This run uses the IHP SG13G2 PDK with a modified .lib file. The gates' delay, capacitance and power values were changed, so the results differ from those of the original IHP SG13G2. The other PDK files (.lef, .gds, wire RC) are unchanged.

[src/rtl/edf_ic_pkg.sv]
// rtl/edf_ic_pkg.sv - shared types and constants for the EDF interrupt claim block
package edf_ic_pkg;

  // Claim handshake phases
  typedef enum logic [1:0] {
    ST_IDLE    = 2'd0,
    ST_OFFER   = 2'd1,
    ST_RETRY   = 2'd2,
    ST_SERVICE = 2'd3
  } state_e;

  localparam int unsigned DefaultAckTimeout = 8;
  localparam logic [7:0]  RetryCntMax       = 8'hFF;

endpackage

[src/rtl/edf_timeout_cnt.sv]
// rtl/edf_timeout_cnt.sv - offer timeout counter with clear, enable and expire flag
module edf_timeout_cnt
  import edf_ic_pkg::*;
#(
  parameter int unsigned Limit = DefaultAckTimeout
) (
  input  logic clk_i,
  input  logic rst_i,
  input  logic clr_i,
  input  logic en_i,
  output logic expire_o
);

  localparam logic [7:0] LastVal = 8'(Limit - 1);

  logic [7:0] cnt_q;
  logic [7:0] cnt_d;

  // Clear wins over enable so a fresh offer always starts from zero
  always_comb begin
    cnt_d = cnt_q;
    if (clr_i) begin
      cnt_d = '0;
    end else if (en_i) begin
      cnt_d = cnt_q + 8'd1;
    end
  end

  // Counter register
  always_ff @(posedge clk_i) begin
    if (rst_i) begin
      cnt_q <= '0;
    end else begin
      cnt_q <= cnt_d;
    end
  end

  // Expire marks the last offer cycle the hart is allowed to acknowledge in
  assign expire_o = (cnt_q == LastVal);

endmodule

[src/rtl/edf_irq_claim.sv]
// rtl/edf_irq_claim.sv - offers an EDF winner to the hart and tracks claim/service/complete
module edf_irq_claim
  import edf_ic_pkg::*;
#(
  parameter  int unsigned NrParIrqs  = 4,
  parameter  int unsigned AckTimeout = DefaultAckTimeout,
  localparam int unsigned IdWidth    = $clog2(NrParIrqs)
) (
  input  logic                 clk_i,
  input  logic                 rst_i,
  input  logic                 ic_valid_i,
  input  logic [IdWidth-1:0]   ic_id_i,
  output logic                 ic_ready_o,
  output logic                 ic_claim_o,
  output logic                 ic_complete_o,
  output logic [IdWidth-1:0]   ic_ret_id_o,
  output logic                 core_irq_o,
  output logic [IdWidth-1:0]   core_id_o,
  input  logic                 core_ack_i,
  input  logic                 core_done_i,
  input  logic [IdWidth-1:0]   core_done_id_i,
  output logic [NrParIrqs-1:0] in_service_o,
  output logic [7:0]           retry_cnt_o,
  output logic                 err_o
);

  state_e             state_q, state_d;
  logic [IdWidth-1:0] id_q, id_d;
  logic               claim_q, claim_d;
  logic               complete_q, complete_d;
  logic [IdWidth-1:0] ret_id_q, ret_id_d;
  logic [7:0]         retry_cnt_q, retry_cnt_d;
  logic               err_q, err_d;

  logic accept;
  logic ack_ok;
  logic timeout;
  logic done_ok;
  logic tmo_clr;
  logic tmo_en;
  logic tmo_expire;

  assign accept  = (state_q == ST_IDLE) && ic_valid_i;
  assign ack_ok  = (state_q == ST_OFFER) && core_ack_i;
  // An ack on the expiring cycle still counts, so timeout requires no ack
  assign timeout = (state_q == ST_OFFER) && !core_ack_i && tmo_expire;
  assign done_ok = (state_q == ST_SERVICE) && core_done_i && (core_done_id_i == id_q);
  assign tmo_clr = accept;
  assign tmo_en  = (state_q == ST_OFFER) && !core_ack_i && !tmo_expire;

  edf_timeout_cnt #(
    .Limit(AckTimeout)
  ) u_timeout_cnt (
    .clk_i   (clk_i),
    .rst_i   (rst_i),
    .clr_i   (tmo_clr),
    .en_i    (tmo_en),
    .expire_o(tmo_expire)
  );

  // State register
  always_ff @(posedge clk_i) begin
    if (rst_i) begin
      state_q <= ST_IDLE;
    end else begin
      state_q <= state_d;
    end
  end

  // Next-state logic
  always_comb begin
    state_d = state_q;
    unique case (state_q)
      ST_IDLE:    if (accept) state_d = ST_OFFER;
      ST_OFFER: begin
        if (ack_ok) begin
          state_d = ST_SERVICE;
        end else if (timeout) begin
          state_d = ST_RETRY;
        end
      end
      ST_RETRY:   state_d = ST_IDLE;
      ST_SERVICE: if (done_ok) state_d = ST_IDLE;
      default:    state_d = ST_IDLE;
    endcase
  end

  // State-decoded outputs
  always_comb begin
    ic_ready_o   = 1'b0;
    core_irq_o   = 1'b0;
    core_id_o    = '0;
    in_service_o = '0;
    unique case (state_q)
      ST_IDLE:    ic_ready_o = 1'b1;
      ST_OFFER: begin
        core_irq_o = 1'b1;
        core_id_o  = id_q;
      end
      ST_SERVICE: in_service_o[id_q] = 1'b1;
      default:    ic_ready_o = 1'b0;
    endcase
  end

  // Latched id, one-cycle controller pulses, retry count and sticky error
  always_comb begin
    id_d        = id_q;
    claim_d     = 1'b0;
    complete_d  = 1'b0;
    ret_id_d    = '0;
    retry_cnt_d = retry_cnt_q;
    err_d       = err_q;
    if (accept) begin
      id_d = ic_id_i;
    end
    if (ack_ok) begin
      claim_d  = 1'b1;
      ret_id_d = id_q;
    end
    if (done_ok) begin
      complete_d = 1'b1;
      ret_id_d   = id_q;
    end
    if (timeout && (retry_cnt_q != RetryCntMax)) begin
      retry_cnt_d = retry_cnt_q + 8'd1;
    end
    if (core_done_i && !done_ok) begin
      err_d = 1'b1;
    end
  end

  // Datapath registers; reset drops any pending pulse so an abandoned transaction reports nothing
  always_ff @(posedge clk_i) begin
    if (rst_i) begin
      id_q        <= '0;
      claim_q     <= 1'b0;
      complete_q  <= 1'b0;
      ret_id_q    <= '0;
      retry_cnt_q <= '0;
      err_q       <= 1'b0;
    end else begin
      id_q        <= id_d;
      claim_q     <= claim_d;
      complete_q  <= complete_d;
      ret_id_q    <= ret_id_d;
      retry_cnt_q <= retry_cnt_d;
      err_q       <= err_d;
    end
  end

  assign ic_claim_o    = claim_q;
  assign ic_complete_o = complete_q;
  assign ic_ret_id_o   = ret_id_q;
  assign retry_cnt_o   = retry_cnt_q;
  assign err_o         = err_q;

endmodule

[config.mk]
export PLATFORM = ihp-sg13g2
export DESIGN_NAME = edf_irq_claim
export DESIGN_NICKNAME = d
export VERILOG_FILES = /design/src/rtl/edf_ic_pkg.sv /design/src/rtl/edf_timeout_cnt.sv /design/src/rtl/edf_irq_claim.sv
export SDC_FILE = /design/constraint.sdc
export NUM_CORES = 1
export LEC_CHECK = 0
export ABC_CLOCK_PERIOD_IN_PS = 1350
export BUFFER_PORTS_ARGS = -buffer_cell sg13g2_buf_2
export CORE_MARGIN = 22
export CORE_UTILIZATION = 56
export CTS_BUF_LIST = sg13g2_buf_4
export DETAILED_ROUTE_END_ITERATION = 16
export GPL_TIMING_DRIVEN = 0
export LIB_FILES = /design/modified/sg13g2_stdcell_typ_1p20V_25C.lib
export PLACE_DENSITY_LB_ADDON = 0.05
export SLEW_MARGIN = 20
export SYNTH_ARGS = -nofsm -noshare
export SYNTH_HDL_FRONTEND = slang
export SYNTH_SLANG_ARGS = --single-unit
[constraint.sdc]
create_clock -name clk_i -period 1.35 [get_ports clk_i]
set_clock_uncertainty 0.15 [all_clocks]
set_input_delay 0.2025 -clock clk_i [delete_from_list [all_inputs] [get_ports clk_i]]
set_output_delay 0.2025 -clock clk_i [all_outputs]
set_load 0.03 [all_outputs]
[ihp-sg13g2_excerpts/config.mk]
# Some lines of ihp-sg13g2/config.mk
# A value set with ?= is a default, which the design's own settings replace.
export DONT_USE_CELLS += \
sg13g2_lgcp_1 \
sg13g2_sighold \
sg13g2_slgcp_1 \
sg13g2_dfrbp_2
export IO_PLACER_V ?= Metal2
export IO_PLACER_H ?= Metal3
export MIN_ROUTING_LAYER    ?= Metal2
export MAX_ROUTING_LAYER    ?= Metal5
[ihp-sg13g2_excerpts/tech.lef]
# Some lines of ihp-sg13g2/lef/sg13g2_tech.lef
LAYER Metal1
  TYPE ROUTING ;
  DIRECTION HORIZONTAL ;
  PITCH 0.42 ;
  WIDTH 0.16 ;
END Metal1
LAYER Metal2
  TYPE ROUTING ;
  DIRECTION VERTICAL ;
  PITCH 0.48 ;
  WIDTH 0.20 ;
END Metal2
LAYER Metal3
  TYPE ROUTING ;
  DIRECTION HORIZONTAL ;
  PITCH 0.42 ;
  WIDTH 0.20 ;
END Metal3
LAYER Metal4
  TYPE ROUTING ;
  DIRECTION VERTICAL ;
  PITCH 0.48 ;
  WIDTH 0.20 ;
END Metal4
LAYER Metal5
  TYPE ROUTING ;
  DIRECTION HORIZONTAL ;
  PITCH 0.42 ;
  WIDTH 0.20 ;
END Metal5
# Some lines of ihp-sg13g2/lef/sg13g2_stdcell.lef
SITE CoreSite
  CLASS CORE ;
  SIZE 0.48 BY 3.78 ;
END CoreSite
[ihp-sg13g2_excerpts/setRC.tcl]
# Some lines of ihp-sg13g2/setRC.tcl
# kohm/um and pF/um, for estimates until the routed wires are extracted.
set_layer_rc -layer Metal2 -resistance 2.53519E-03 -capacitance 1.69121E-04
set_layer_rc -layer Metal3 -resistance 1.54329E-03 -capacitance 1.82832E-04
set_layer_rc -layer Metal4 -resistance 6.31424E-04 -capacitance 1.66454E-04
set_layer_rc -layer Metal5 -resistance 6.84051E-04 -capacitance 8.57431E-05
set_wire_rc -signal -resistance 2.07259E-03 -capacitance 1.73072E-04
set_wire_rc -clock -resistance 2.48603E-03 -capacitance 1.44812E-04
[ihp-sg13g2_excerpts/modified/cells.lib]
/* Modified .lib (not the original IHP SG13G2 values) */
/* Excerpt of the modified library that the flow read. It holds, for a selection of cell families,
   the type with the most instances after synthesis (run 1). Some cells of the worst setup path
   after synthesis (run 1) are included. Some of that path's arcs have their delay table, with only
   the index points near the path's slews and loads. Of an arc's conditions, only those that set its
   delay on the path are kept. The other tables are samples, cut to their first index points. Other
   cells, attributes and tables are omitted. */
/* /design/modified/sg13g2_stdcell_typ_1p20V_25C.lib (modified) */
library (sg13g2_stdcell_typ_1p20V_25C) {
  delay_model : table_lookup;
  capacitive_load_unit (1,pf);
  leakage_power_unit : "1pW";
  time_unit : "1ns";
  voltage_unit : "1V";
  nom_voltage : 1.2;
  power_lut_template (POWER_7x7ds1) {
    variable_1 : input_transition_time;
    variable_2 : total_output_net_capacitance;
  }
  lu_table_template (TIMING_DELAY_7x7ds1) {
    variable_1 : input_net_transition;
    variable_2 : total_output_net_capacitance;
  }
  power_lut_template (passive_POWER_7x1ds1) {
    variable_1 : input_transition_time;
  }
  cell (sg13g2_a21oi_1) {
    area : 9.072;
    cell_leakage_power : 159.123;
    pin (Y) {
      direction : "output";
      function : "!((A1*A2)+B1)";
      max_capacitance : 0.3;
      timing () {
        related_pin : "A1";
        timing_sense : negative_unate;
        timing_type : combinational;
        cell_rise (TIMING_DELAY_7x7ds1) {
          index_1 ("0.0186, 0.0966");
          index_2 ("0.001, 0.0234");
          values ( \
            "0.0333062, 0.126879", \
            "0.0515799, 0.149925" \
          );
        }
      }
      internal_power () {
        related_pin : "B1";
        rise_power (POWER_7x7ds1) {
          index_1 ("0.0186, 0.0966");
          index_2 ("0.001, 0.0234");
          values ( \
            "0.00216068, 0.00259179", \
            "0.00210341, 0.00235201" \
          );
        }
      }
    }
    pin (A1) {
      direction : "input";
      capacitance : 0.00340573;
    }
    pin (A2) {
      direction : "input";
      capacitance : 0.00344592;
    }
    pin (B1) {
      direction : "input";
      capacitance : 0.00325247;
    }
  }
  cell (sg13g2_and2_1) {
    area : 9.072;
    cell_leakage_power : 178.893;
    pin (X) {
      direction : "output";
      function : "(A*B)";
      max_capacitance : 0.3;
      timing () {
        related_pin : "A";
        timing_sense : positive_unate;
        timing_type : combinational;
        cell_rise (TIMING_DELAY_7x7ds1) {
          index_1 ("0.0186, 0.0966, 0.174");
          index_2 ("0.001, 0.0234");
          values ( \
            "0.0437563, 0.0891541", \
            "0.0650016, 0.111042", \
            "0.0789433, 0.125529" \
          );
        }
      }
    }
    pin (A) {
      direction : "input";
      capacitance : 0.0029748;
    }
    pin (B) {
      direction : "input";
      capacitance : 0.00296726;
    }
  }
  cell (sg13g2_buf_1) {
    area : 7.2576;
    cell_leakage_power : 183.126;
    pin (X) {
      direction : "output";
      function : "A";
      max_capacitance : 0.3;
    }
    pin (A) {
      direction : "input";
      capacitance : 0.00248973;
    }
  }
  cell (sg13g2_buf_4) {
    area : 14.5152;
    pin (X) {
      direction : "output";
      function : "A";
      max_capacitance : 1.2;
      timing () {
        related_pin : "A";
        timing_sense : positive_unate;
        timing_type : combinational;
        cell_fall (TIMING_DELAY_7x7ds1) {
          index_1 ("0.0186, 0.0966");
          index_2 ("0.001, 0.0936");
          values ( \
            "0.0580735, 0.117781", \
            "0.0928559, 0.153501" \
          );
        }
      }
    }
    pin (A) {
      direction : "input";
      capacitance : 0.00407237;
    }
  }
  cell (sg13g2_dfrbpq_1) {
    area : 48.9888;
    cell_leakage_power : 883.193;
    pin (Q) {
      direction : "output";
      function : "IQ";
      max_capacitance : 0.3;
      timing () {
        related_pin : "CLK";
        timing_sense : non_unate;
        timing_type : rising_edge;
        cell_fall (TIMING_DELAY_7x7ds1) {
          index_1 ("0.0186, 0.0966");
          index_2 ("0.001, 0.0234");
          values ( \
            "0.114171, 0.154747", \
            "0.142002, 0.182671" \
          );
        }
      }
    }
    pin (CLK) {
      direction : "input";
      capacitance : 0.00371137;
      internal_power () {
        rise_power (passive_POWER_7x1ds1) {
          index_1 ("0.0186, 0.0966");
          values ( \
            "0.0100526, 0.00970106" \
          );
        }
      }
    }
    pin (D) {
      direction : "input";
      capacitance : 0.00190229;
    }
    pin (RESET_B) {
      direction : "input";
      capacitance : 0.00681612;
    }
    ff (IQ,IQN) {
      clear : "RESET_B'";
      clocked_on : "CLK";
      next_state : "D";
    }
  }
  cell (sg13g2_inv_1) {
    area : 5.4432;
    cell_leakage_power : 78.124;
    pin (Y) {
      direction : "output";
      function : "!(A)";
      max_capacitance : 0.3;
      timing () {
        related_pin : "A";
        timing_sense : negative_unate;
        timing_type : combinational;
        cell_rise (TIMING_DELAY_7x7ds1) {
          index_1 ("0.0186, 0.0966, 0.174");
          index_2 ("0.001, 0.0234, 0.039");
          values ( \
            "0.0119275, 0.0492402, 0.0743195", \
            "0.0231034, 0.0738798, 0.0999584", \
            "0.0286864, 0.0933974, 0.122517" \
          );
        }
      }
    }
    pin (A) {
      direction : "input";
      capacitance : 0.00341227;
    }
  }
  cell (sg13g2_mux2_1) {
    area : 18.144;
    cell_leakage_power : 335.021;
    pin (X) {
      direction : "output";
      function : "(!S*A0)+(S*A1)";
      max_capacitance : 0.3;
      timing () {
        related_pin : "S";
        timing_sense : negative_unate;
        timing_type : combinational;
        when : "(A0 * !A1)";
        cell_fall (TIMING_DELAY_7x7ds1) {
          index_1 ("0.0966, 0.174");
          index_2 ("0.001, 0.0234");
          values ( \
            "0.177152, 0.245137", \
            "0.199064, 0.266928" \
          );
        }
      }
    }
    pin (A0) {
      direction : "input";
      capacitance : 0.00333666;
    }
    pin (A1) {
      direction : "input";
      capacitance : 0.00346153;
    }
    pin (S) {
      direction : "input";
      capacitance : 0.00606037;
    }
  }
  cell (sg13g2_nand2_1) {
    area : 7.2576;
    cell_leakage_power : 157.616;
    pin (Y) {
      direction : "output";
      function : "!(A*B)";
      max_capacitance : 0.3;
      timing () {
        related_pin : "A";
        timing_sense : negative_unate;
        timing_type : combinational;
        cell_rise (TIMING_DELAY_7x7ds1) {
          index_1 ("0.0186, 0.0966");
          index_2 ("0.001, 0.0234");
          values ( \
            "0.0143123, 0.054722", \
            "0.0275345, 0.0815932" \
          );
        }
      }
    }
    pin (A) {
      direction : "input";
      capacitance : 0.00395372;
    }
    pin (B) {
      direction : "input";
      capacitance : 0.00408002;
    }
  }
  cell (sg13g2_nor2_1) {
    area : 7.2576;
    cell_leakage_power : 197.358;
    pin (Y) {
      direction : "output";
      function : "!(A+B)";
      max_capacitance : 0.3;
      internal_power () {
        related_pin : "B";
        rise_power (POWER_7x7ds1) {
          index_1 ("0.0186, 0.0966");
          index_2 ("0.001, 0.0234, 0.039");
          values ( \
            "0.00193233, 0.00229375, 0.00229592", \
            "0.00186016, 0.00207464, 0.00210536" \
          );
        }
      }
    }
    pin (A) {
      direction : "input";
      capacitance : 0.00334475;
    }
    pin (B) {
      direction : "input";
      capacitance : 0.00321097;
    }
  }
  cell (sg13g2_nor4_1) {
    area : 10.8864;
    pin (Y) {
      direction : "output";
      function : "!(A+B+C+D)";
      max_capacitance : 0.3;
      timing () {
        related_pin : "B";
        timing_sense : negative_unate;
        timing_type : combinational;
        cell_rise (TIMING_DELAY_7x7ds1) {
          index_1 ("0.0186, 0.0966, 0.174");
          index_2 ("0.001, 0.0234");
          values ( \
            "0.0898881, 0.306031", \
            "0.110188, 0.327327", \
            "0.123764, 0.34434" \
          );
        }
      }
    }
    pin (A) {
      direction : "input";
      capacitance : 0.00328543;
    }
    pin (B) {
      direction : "input";
      capacitance : 0.0033033;
    }
    pin (C) {
      direction : "input";
      capacitance : 0.00326956;
    }
    pin (D) {
      direction : "input";
      capacitance : 0.00311585;
    }
  }
  cell (sg13g2_o21ai_1) {
    area : 9.072;
    cell_leakage_power : 160.833;
    pin (Y) {
      direction : "output";
      function : "!((A1+A2)*B1)";
      max_capacitance : 0.3;
      timing () {
        related_pin : "A1";
        timing_sense : negative_unate;
        timing_type : combinational;
        cell_rise (TIMING_DELAY_7x7ds1) {
          index_1 ("0.0186, 0.0966, 0.174");
          index_2 ("0.001, 0.0234, 0.039");
          values ( \
            "0.0561469, 0.187847, 0.278027", \
            "0.0800926, 0.215067, 0.305484", \
            "0.0956626, 0.238363, 0.329111" \
          );
        }
      }
    }
    pin (A1) {
      direction : "input";
      capacitance : 0.00438302;
    }
    pin (A2) {
      direction : "input";
      capacitance : 0.00434278;
    }
    pin (B1) {
      direction : "input";
      capacitance : 0.00417252;
    }
  }
  cell (sg13g2_or2_2) {
    area : 10.8864;
    pin (X) {
      direction : "output";
      function : "(A+B)";
      max_capacitance : 0.6;
      timing () {
        related_pin : "A";
        timing_sense : positive_unate;
        timing_type : combinational;
        cell_fall (TIMING_DELAY_7x7ds1) {
          index_1 ("0.0186, 0.0966");
          index_2 ("0.001, 0.0468, 0.078");
          values ( \
            "0.0976609, 0.161205, 0.191652", \
            "0.122492, 0.186459, 0.217181" \
          );
        }
      }
    }
    pin (A) {
      direction : "input";
      capacitance : 0.0031438;
    }
    pin (B) {
      direction : "input";
      capacitance : 0.00292305;
    }
  }
  cell (sg13g2_or3_1) {
    area : 12.7008;
    cell_leakage_power : 181.665;
    pin (X) {
      direction : "output";
      function : "(A+B+C)";
      max_capacitance : 0.3;
    }
    pin (A) {
      direction : "input";
      capacitance : 0.00332061;
    }
    pin (B) {
      direction : "input";
      capacitance : 0.00323537;
    }
    pin (C) {
      direction : "input";
      capacitance : 0.00307594;
    }
  }
  cell (sg13g2_tiehi) {
    area : 7.2576;
    cell_leakage_power : 90.0025;
    pin (L_HI) {
      direction : "output";
      function : "1";
    }
  }
  cell (sg13g2_xnor2_1) {
    area : 14.5152;
    cell_leakage_power : 373.953;
    pin (Y) {
      direction : "output";
      function : "!(A^B)";
      max_capacitance : 0.3;
      timing () {
        related_pin : "A";
        timing_sense : non_unate;
        timing_type : combinational;
        cell_rise (TIMING_DELAY_7x7ds1) {
          index_1 ("0.0186, 0.0966, 0.174");
          index_2 ("0.001, 0.0234, 0.039");
          values ( \
            "0.0337256, 0.115577, 0.171335", \
            "0.0508014, 0.135521, 0.191505", \
            "0.0614093, 0.152748, 0.209215" \
          );
        }
      }
    }
    pin (A) {
      direction : "input";
      capacitance : 0.00697102;
    }
    pin (B) {
      direction : "input";
      capacitance : 0.0063095;
    }
  }
}
# results with the modified .lib
# Word-level counts from Yosys, hierarchy flattened
# Cells that the tools add are included.
# totals
regBits	25
inputBits	9
output_inout_bits	21
wordCells	52
# op_classes
n_addsub	2
magnitude_cmp	2
eq_ne	9
mux	15
reduce_logical	16
# op_table
op	n
8-bit by 1-bit adder with 8-bit output, second input constant	2
2-bit two-way mux	7
1-bit logical AND	10
8-bit by 3-bit == test with 1-bit output, second input constant	1
8-bit != test, second input constant	1
2-bit case mux with 4 select lines	1
1-bit two-way mux	5
2-bit == test, second input constant	2
4-bit two-way mux	1
2-bit != test, second input constant	2
1-bit logical NOT	3
2-bit by 3-bit less-than comparator with 1-bit output, second input constant	1
3-bit != test, second input constant	1
3-bit AND reduction	1
1-bit demux with 2-bit select	1
2-bit by 1-bit == test with 1-bit output, second input constant	1
2-bit == test	1
2-bit by 1-bit >= comparator with 1-bit output, second input constant	1
2-bit logical NOT	1
2-bit OR reduction	1

# Longest topological paths before layout
# Gate-level depths: netlist (run 1).
# logic_depth
depth_word	6
depth_mapped	6
mapped_depth_nobuf	5

# Cells and area by module
# A second synthesis (run 1) with hierarchy kept.
# unflattened
cells_unflattened	144
area_unflattened_um2	2367.8
# modules_own_cells
module	instances	cells_each	area_each_um2	seq_area_each_um2
edf_irq_claim	1	101	1629.3	832.8
edf_timeout_cnt	1	43	738.5	391.9

# Least setup slack after synthesis (run 1)
# OpenSTA, ideal clock, no wires.
# synth_path
kind	register -> register
start	register u_timeout_cnt.cnt_q[5]
end	register retry_cnt_q[3], in the netlist retry_cnt_o[3]
setup_ns	0.091
t_arrival_ns	0.794
t_required_ns	1.109
setup_slack_ns	0.316
stages_incl_launch_ff	6
n_path_buf	1
period_less_slack_ns	1.034
path_cell_list	dfrbpq_1 -> or2_2 -> or3_1 -> buf_4 -> nor4_1 -> mux2_1
# synth_between
elab_chain_len	3
# synth_rtl
item	line	rtl
from (decl)	edf_timeout_cnt.sv:16	logic [7:0] cnt_q;
from (signal assigned)	edf_timeout_cnt.sv:34	cnt_q <= cnt_d;
8-bit by 3-bit == test with 1-bit output	edf_timeout_cnt.sv:39	assign expire_o = (cnt_q == LastVal);
1-bit logical AND	edf_irq_claim.sv:46	assign timeout = (state_q == ST_OFFER) && !core_ack_i && tmo_expire;
1-bit logical AND	edf_irq_claim.sv:124	if (timeout && (retry_cnt_q != RetryCntMax)) begin
to (signal assigned)	edf_irq_claim.sv:146	retry_cnt_q <= retry_cnt_d;
to (decl)	edf_irq_claim.sv:32	logic [7:0] retry_cnt_q, retry_cnt_d;
# No other way between the ends.
# A chain may end at the register's enable or synchronous reset.

# Worst setup path after layout (run 1)
# layout_path
start	register state_q[1]
end	register retry_cnt_q[5], in the netlist retry_cnt_o[5]
# layout_between
elab_chain_len	4
# layout_rtl
item	line	rtl
from (decl)	edf_irq_claim.sv:27	state_e state_q, state_d;
from (signal assigned)	edf_irq_claim.sv:66	state_q <= state_d;
2-bit by 1-bit == test with 1-bit output	edf_irq_claim.sv:46	
1-bit logical AND (2 in series)	edf_irq_claim.sv:46	
1-bit logical AND	edf_irq_claim.sv:124	
# No other way between the ends.

# Use of the excerpt's cells after synthesis (run 1)
# synth_cell_usage
lib_cell	n	area_um2
dfrbpq_1	25	1224.7
nor2_1	19	137.9
a21oi_1	12	108.9
nand2_1	11	79.8
inv_1	10	54.4
nor4_1	6	65.3
mux2_1	5	90.7
and2_1	5	45.4
o21ai_1	4	36.3
xnor2_1	3	43.5
or3_1	2	25.4
or2_2	2	21.8
buf_1	2	14.5
buf_4	1	14.5
tiehi	1	7.3
types not in the excerpt (13)	43	457.2
all cells	151	2427.7

# Worst setup path after synthesis (run 1), arc by arc
# OpenSTA, ideal clock, no wires.
# synth_launch
kind	register -> register
launch_clock_arrival_ns	0.0000
# synth_arcs
lib_cell	pins	edges	input_transition_ns	fanout	load_pF	arc_delay_ns
dfrbpq_1	CLK to Q	rise to fall	0.0000	5	0.0213	0.1442
or2_2	A to X	fall to fall	0.0537	3	0.0098	0.1210
or3_1	B to X	fall to fall	0.0351	1	0.0039	0.1164
buf_4	A to X	fall to fall	0.0300	7	0.0236	0.0778
nor4_1	B to Y	fall to rise	0.0308	1	0.0061	0.1425
mux2_1	S to X	rise to fall	0.1384	1	0.0019	0.1918
# synth_path_end
t_arrival_ns	0.7937
t_required_ns	1.1093
setup_slack_ns	0.3155

# results with the modified .lib
==> flow_summary_export.csv, run 1 <==
group,metric,value,unit
pwr,cellLeakagePower,145,nW
die,dieHeight,110,um
clock_tree,cts_tree,"built",
clock_tree,clkLatencyLatePin,0.19,ns
die,dieArea,0.0121,sq mm
synth,syn_area_per_cell,16.1,sq um
global_route,grt.overflow.total,0,
synth,post_synth_and_or_nand_nor_area_fraction,31.8,%
die,placement_rows,17,
global_route,grt.total_usage,4.98,%
synth,synth_seq_area_share,50.4,%
clock_tree,h-tree-depth,2,
route,detail-route-antenna-nets,0,
global_route,first_pass_grt_wire_length,6670,um
global_route,antenna_found_initial,0,
layout,area_growth,25.0,%
route,detail_route.wl_per_cell,19.6,um
route,drtIter0Drc,79,
place,place_congestion,0.493,
pwr,comb_power_share,7.3,%
pwr,pwr-share-seq,68.7,%
global_route,first_global_vias,1082,
setup_path,path_max_fanout,8,
place,post-place-ws,0.127,ns
place,detailed_place.area,0.00289,sq mm
pwr,internal_power,1.09,mW
pwr,netSwitchingPower,0.280,mW
timing,final.setup.tns,0,ns
timing,final.period_utilization,89.6,%
clock_tree,clkTransAtPathRegs,0.05,ns
timing,final.setup.worst_slack,0.141,ns
pwr,power_density,450,mW/mm^2
die,initial_core_util,57.4,%
route,first_pass_iteration_count_of_the_detailed_router,4,
setup_path,cp_data_required_time,1.30,ns
layout,layout-drive-gt1-share,20.3,%
clock_tree,postCtsSetupRepairBufs,0,
global_route,maximum_number_of_pins_on_one_net_before_global_route_repair,9,
die,ioPinCount,30,
timing,worst_slew_pin_slew,0.339,ns
clock_tree,post_cts.resized_instances,0,
hold_path,hold_path_class,"input pin to flop",
timing,report.final.hold_viol_count,0,
synth,synth-warning-count,1,
route,num_vias,1184,
run_status,outcome,"finished clean",
timing,max-slew-margin-rel,86.5,%
pwr,power.share.switching,20.5,%
clock_tree,tritoncts.num_buffers,5,
timing,drv_fanout,0,
setup_path,worst_setup_path_end_kind,"flop",
layout,regArea,0.00122,sq mm
synth,ys_seq_elements,25,
layout,number_of_nets_in_the_final_layout,225,
pwr,vdd_ir_drop_max,3.72,mV
layout,finish.instance_area,0.00304,sq mm
route,totalWireLength,4260,um
route,drt_drc_violations_left,0,
clock_tree,cts_root_buffer,"buf_4",
synth,number_of_instances_in_the_synthesized_netlist,151,
synth,netlist_area,0.00243,sq mm
job,max_cap_viol_count,0,
place,numPortBuffers,29,
setup_path,critPathLaunchType,"flop",
die,die-width,110,um
synth,synth-compound-area-share,7.77,%
pwr,power_frac_clock,24.0,%
die,core_area,0.00423,sq mm
timing,fmaxAchievable,827,MHz
timing,layout_min_cycle_time,1.21,ns
place,dp_hpwl,3370,um
setup_path,timing.setup.critical_path_class,"flop to flop",
timing,rsz0062_at_grt,"no",
clock_tree,clock_sink_count,25,
layout,multi_input_comb_area,0.00110,sq mm
clock_tree,clock_path_buffers,2,
layout,num_antenna_cells,0,
synth,synth_xor_area_share,1.79,%
synth,main_combinational_cell_family_by_area_after_synthesis,"simple AND/OR/NAND/NOR gates",
synth,synth_mux_area_share,3.74,%
route,vias_per_cell,5.46,
timing,final-setup-viol-count,0,
die,tap-cell-count,0,
layout,fillers,201,
timing,drv_slew,0,
synth,synthDistinctLibCells,28,
setup_path,critPathArrivalTime,1.16,ns
-- final cells by class --
type / count / share of cell area, %
repair buffers: 34 / 10.5
tie cells: 25 / 5.98
multi-input cells: 110 / 36.1
plain buffers: 4 / 1.26
flip-flops and latches: 25 / 40.3
clock buffers: 8 / 3.83
inverters: 11 / 2.03
-- power groups by stage --
stage	combinational (mW)	clock, mW	sequential (mW)
global placement	0.0932	0	0.951
floorplan	0.0637	0	0.952
detailed placement	0.0955	0	0.951
CTS	0.0982	0.339	0.937
finish	0.0993	0.328	0.938
global route	0.110	0.366	0.938
-- state kept, by name, summed over array words and instances (netlist names) --
name	cells
err_o	1
ic_claim_o	1
ic_complete_o	1
ic_ret_id_o	2
id_q	2
retry_cnt_o	8
state_q	2
u_timeout_cnt.cnt_q	8
-- synthesized netlist by cell type, drive strengths merged --
library cell / count / area share (%)
and3: 2 / 1.0
dfrbpq: 25 / 50
nand3: 10 / 3.7
inv: 11 / 2.5
or2: 2 / 0.90
nand3b: 2 / 1.0
nor2: 19 / 5.7
nor4: 7 / 3.6
a21oi: 12 / 4.5
and4: 2 / 1.2
nand2b: 4 / 1.7
nand4: 5 / 2.2
or3: 2 / 1.0
tiehi: 1 / 0.30
o21ai: 4 / 1.5
a221oi: 3 / 1.8
buf: 4 / 1.6
nand2: 11 / 3.3
and2: 5 / 1.9
xnor2: 3 / 1.8
nor2b: 5 / 1.9
nor3: 7 / 2.6
mux2: 5 / 3.7
-- cell usage in the layout (no fill, tap or decap), drive strengths merged --
| cell type | n |
|---|---|
| o21ai | 4 |
| mux2 | 5 |
| and4 | 2 |
| dlygate4sd3 | 2 |
| nor4 | 7 |
| inv | 11 |
| nand2b | 4 |
| tiehi | 25 |
| dfrbpq | 25 |
| nand2 | 11 |
| a221oi | 3 |
| nor2 | 19 |
| buf | 44 |
| nand3 | 10 |
| nor2b | 5 |
| and2 | 5 |
| or3 | 2 |
| nand4 | 5 |
| or2 | 2 |
| nand3b | 2 |
| xnor2 | 3 |
| nor3 | 7 |
| and3 | 2 |
| a21oi | 12 |
-- critical path: stages, from the launching register on --
cell	delay (ns)
dfrbpq_1	0.17
nand2b_2	0.09
inv_2	0.06
nand3_1	0.06
buf_2	0.08
buf_1	0.14
nor4_1	0.19
mux2_1	0.20
-- per-layer routing --
metal   routed length, um  global-route usage [%]
Metal2               2520                    14.4
Metal3               1620                    6.58
Metal4                127                       0
Metal5                  0                       0
-- worst paths after layout --
check | startpoint | to | slack (ns) | depth (start not counted)
setup / recovery | state_q[1] | retry_cnt_o[5] | 0.14 | 7
hold / removal | core_done_i | err_o | 0.02 | 3
setup reg to reg | state_q[1] | retry_cnt_o[5] | 0.14 | 7
hold reg to reg | err_o | err_o | 0.06 | 2
-- logic make-up (layout without fill, tap and decap cells) --
family / count (synthesis) / after routing
XOR/XNOR: 3 / 3
flip-flops: 25 / 25
other: 1 / 25
multiplexers: 5 / 5
AND/OR/NAND/NOR: 83 / 83
AO/OA/AOI/OAI: 19 / 19
buffers and inverters: 15 / 57
-- per-stage QoR --
| stage | hold WS (ns) | power, mW | util (%) | std cells |
|---|---|---|---|---|
| final | 0.0193 | 1.37 | 71.8 | 217 |
| after global routing | 0.0147 | 1.41 | 71.8 | 217 |
| after CTS | 0.0178 | 1.37 | 71.8 | 217 |
| after detailed placement | 0.0574 | 1.05 | 68.3 | 207 |
| after global placement | 0.0512 | 1.04 | 67.8 | 204 |
| after floorplan | 0.0634 | 1.02 | - | 175 |
-- repair_timing --
item / in CTS / in global routing
setup endpoints to repair: 0 / 0
endpoints found under the hold margin: 2 / 0
hold buffers: 2 / 0
Note: power is estimated with default switching activity, not from simulation.
==> inputs of run 2 (changes only) <==
--- a/config.mk
+++ b/config.mk
@@ -6,7 +6,7 @@
 export NUM_CORES = 1
 export LEC_CHECK = 0
 export ABC_CLOCK_PERIOD_IN_PS = 1350
-export BUFFER_PORTS_ARGS = -buffer_cell sg13g2_buf_2
+export BUFFER_PORTS_ARGS = -buffer_cell sg13g2_buf_1
 export CORE_MARGIN = 22
 export CORE_UTILIZATION = 56
 export CTS_BUF_LIST = sg13g2_buf_4
# results with the modified .lib
==> run 2 against run 1 <==
Compared with the run above: sequential power hardly changed; count of clock-buffer cells in the layout stayed put; final cell count did not move; combinational power down 3.9%; worst hold slack better by 0.0034 ns; largest cell class unchanged; design area down 1.7%; sequential share of layout area increased by 0.71 points; setup slack got worse by 0.036 ns; utilization decreased by 1.2 points; global-route usage increased by 0.11 points; die area unchanged; critical path depth did not move; highest routed layer unchanged.
==> flow_summary_export.csv, run 2 (synthesis results as in run 1) <==
group,metric,value,unit
route,detail-route-antenna-nets,0,
route,detail_route.wl_per_cell,20.0,um
place,detailed_place.area,0.00283,sq mm
timing,report.final.hold_viol_count,0,
pwr,comb_power_share,7.0,%
job,max_cap_viol_count,0,
global_route,antenna_found_initial,0,
timing,max-slew-margin-rel,86.8,%
setup_path,r2r.worst_path.cells,7,
pwr,power.share.switching,20.2,%
place,dp_hpwl,3490,um
route,drtIter0Drc,85,
route,drt_drc_violations_left,0,
route,vias_per_cell,5.38,
route,first_pass_iteration_count_of_the_detailed_router,4,
setup_path,cp_data_required_time,1.30,ns
clock_tree,clkLatencyLatePin,0.19,ns
die,ioPinCount,30,
clock_tree,h-tree-depth,2,
hold_path,hold_path_class,"input pin to flop",
pwr,pwr-share-seq,69.2,%
pwr,netSwitchingPower,0.274,mW
global_route,maximum_number_of_pins_on_one_net_before_global_route_repair,9,
clock_tree,cts_tree,"built",
layout,final_common_cell,"buf_1",
layout,final_cell_mix,"34 x buf_1, 25 x dfrbpq_1, 25 x tiehi",
setup_path,critPathLaunchType,"flop",
clock_tree,clkTransAtPathRegs,0.05,ns
timing,layout_min_cycle_time,1.25,ns
timing,drv_slew,0,
pwr,cellLeakagePower,146,nW
layout,layout-drive-gt1-share,6.91,%
die,core_area,0.00423,sq mm
place,numPortBuffers,29,
layout,finish.instance_area,0.00298,sq mm
setup_path,path_max_fanout,8,
layout,area_growth,22.9,%
clock_tree,clock_sink_count,25,
die,initial_core_util,57.4,%
timing,final.setup.tns,0,ns
clock_tree,tritoncts.num_buffers,5,
setup_path,critPathArrivalTime,1.20,ns
global_route,first_global_vias,1136,
die,placement_rows,17,
timing,drv_fanout,0,
layout,fillers,201,
die,dieHeight,110,um
timing,final-setup-viol-count,0,
timing,fin_hold_ws,0.0227,ns
route,num_vias,1168,
pwr,internal_power,1.08,mW
clock_tree,post_cts.resized_instances,0,
place,post-place-ws,0.0898,ns
run_status,outcome,"finished clean",
die,die-width,110,um
setup_path,timing.setup.critical_path_class,"flop to flop",
clock_tree,postCtsSetupRepairBufs,0,
pwr,power_frac_clock,23.8,%
timing,final.setup.worst_slack,0.104,ns
clock_tree,cts_root_buffer,"buf_4",
hold_path,worstHoldPathCells,3,
die,dieArea,0.0121,sq mm
pwr,vdd_ir_drop_max,2.59,mV
layout,number_of_nets_in_the_final_layout,225,
clock_tree,clock_path_buffers,2,
setup_path,worst_setup_path_end_kind,"flop",
place,place_congestion,0.493,
global_route,grt.total_usage,5.09,%
global_route,first_pass_grt_wire_length,6780,um
pwr,power_density,455,mW/mm^2
timing,rsz0062_at_grt,"no",
die,tap-cell-count,0,
layout,num_antenna_cells,0,
timing,worst_slew_pin_slew,0.332,ns
timing,fmaxAchievable,803,MHz
layout,fin_util,70.6,%
timing,final.period_utilization,92.3,%
global_route,grt.overflow.total,0,
route,totalWireLength,4330,um
[run 2: cell types whose count changed in the layout (fill, tap and decap cells not counted)]
cell   previous run  this run
buf_1             5        34
buf_2            30         1
[run 2: layout make-up]
class | count | area, sq um | share of cell area [%]
multi-input cells | 110 | 1100 | 36.7
repair buffers | 34 | 265 | 8.88
tie cells | 25 | 181 | 6.08
plain buffers | 4 | 38.1 | 1.28
flip-flops and latches | 25 | 1220 | 41.1
inverters | 11 | 61.7 | 2.07
clock buffers | 8 | 116 | 3.89
[run 2: power by group through the flow]
stage	clock network (mW)	logic, mW	registers (mW)
after global routing	0.361	0.106	0.938
final	0.322	0.0954	0.939
after floorplan	0	0.0637	0.952
after CTS	0.336	0.0953	0.938
after global placement	0	0.0895	0.951
after detailed placement	0	0.0925	0.951
[run 2: layer usage]
layer	wire length [um]	up-vias	global-route usage, %
Metal4	156	0	0.200
Metal2	2540	481	14.7
Metal3	1630	37	6.61
Metal1	-	650	-
Metal5	0	-	0
[run 2: worst max-delay path: stages (launching register included)]
cell and delay [ns]:
dfrbpq_1 0.17, nand2b_2 0.10, inv_2 0.06, nand3_1 0.05, buf_2 0.08, buf_1 0.14
nor4_1 0.20, mux2_1 0.21
[run 2: timing repair]
item,in CTS,in global routing
endpoints found under the hold margin,2,0
hold buffers,2,0
setup endpoints to repair,0,0
[run 2: metrics by stage]
stage | power [mW] | cells
finish | 1.36 | 217
global route | 1.41 | 217
CTS | 1.37 | 217
detailed placement | 1.04 | 207
global placement | 1.04 | 204
floorplan | 1.02 | 175
[run 2: worst paths after layout]
kind | end | from | slack [ns]
worst min register to register | err_o | err_o | 0.06
worst max-delay path | retry_cnt_o[3] | state_q[1] | 0.10
worst min-delay path | err_o | core_done_i | 0.02
worst max register to register | retry_cnt_o[3] | state_q[1] | 0.10
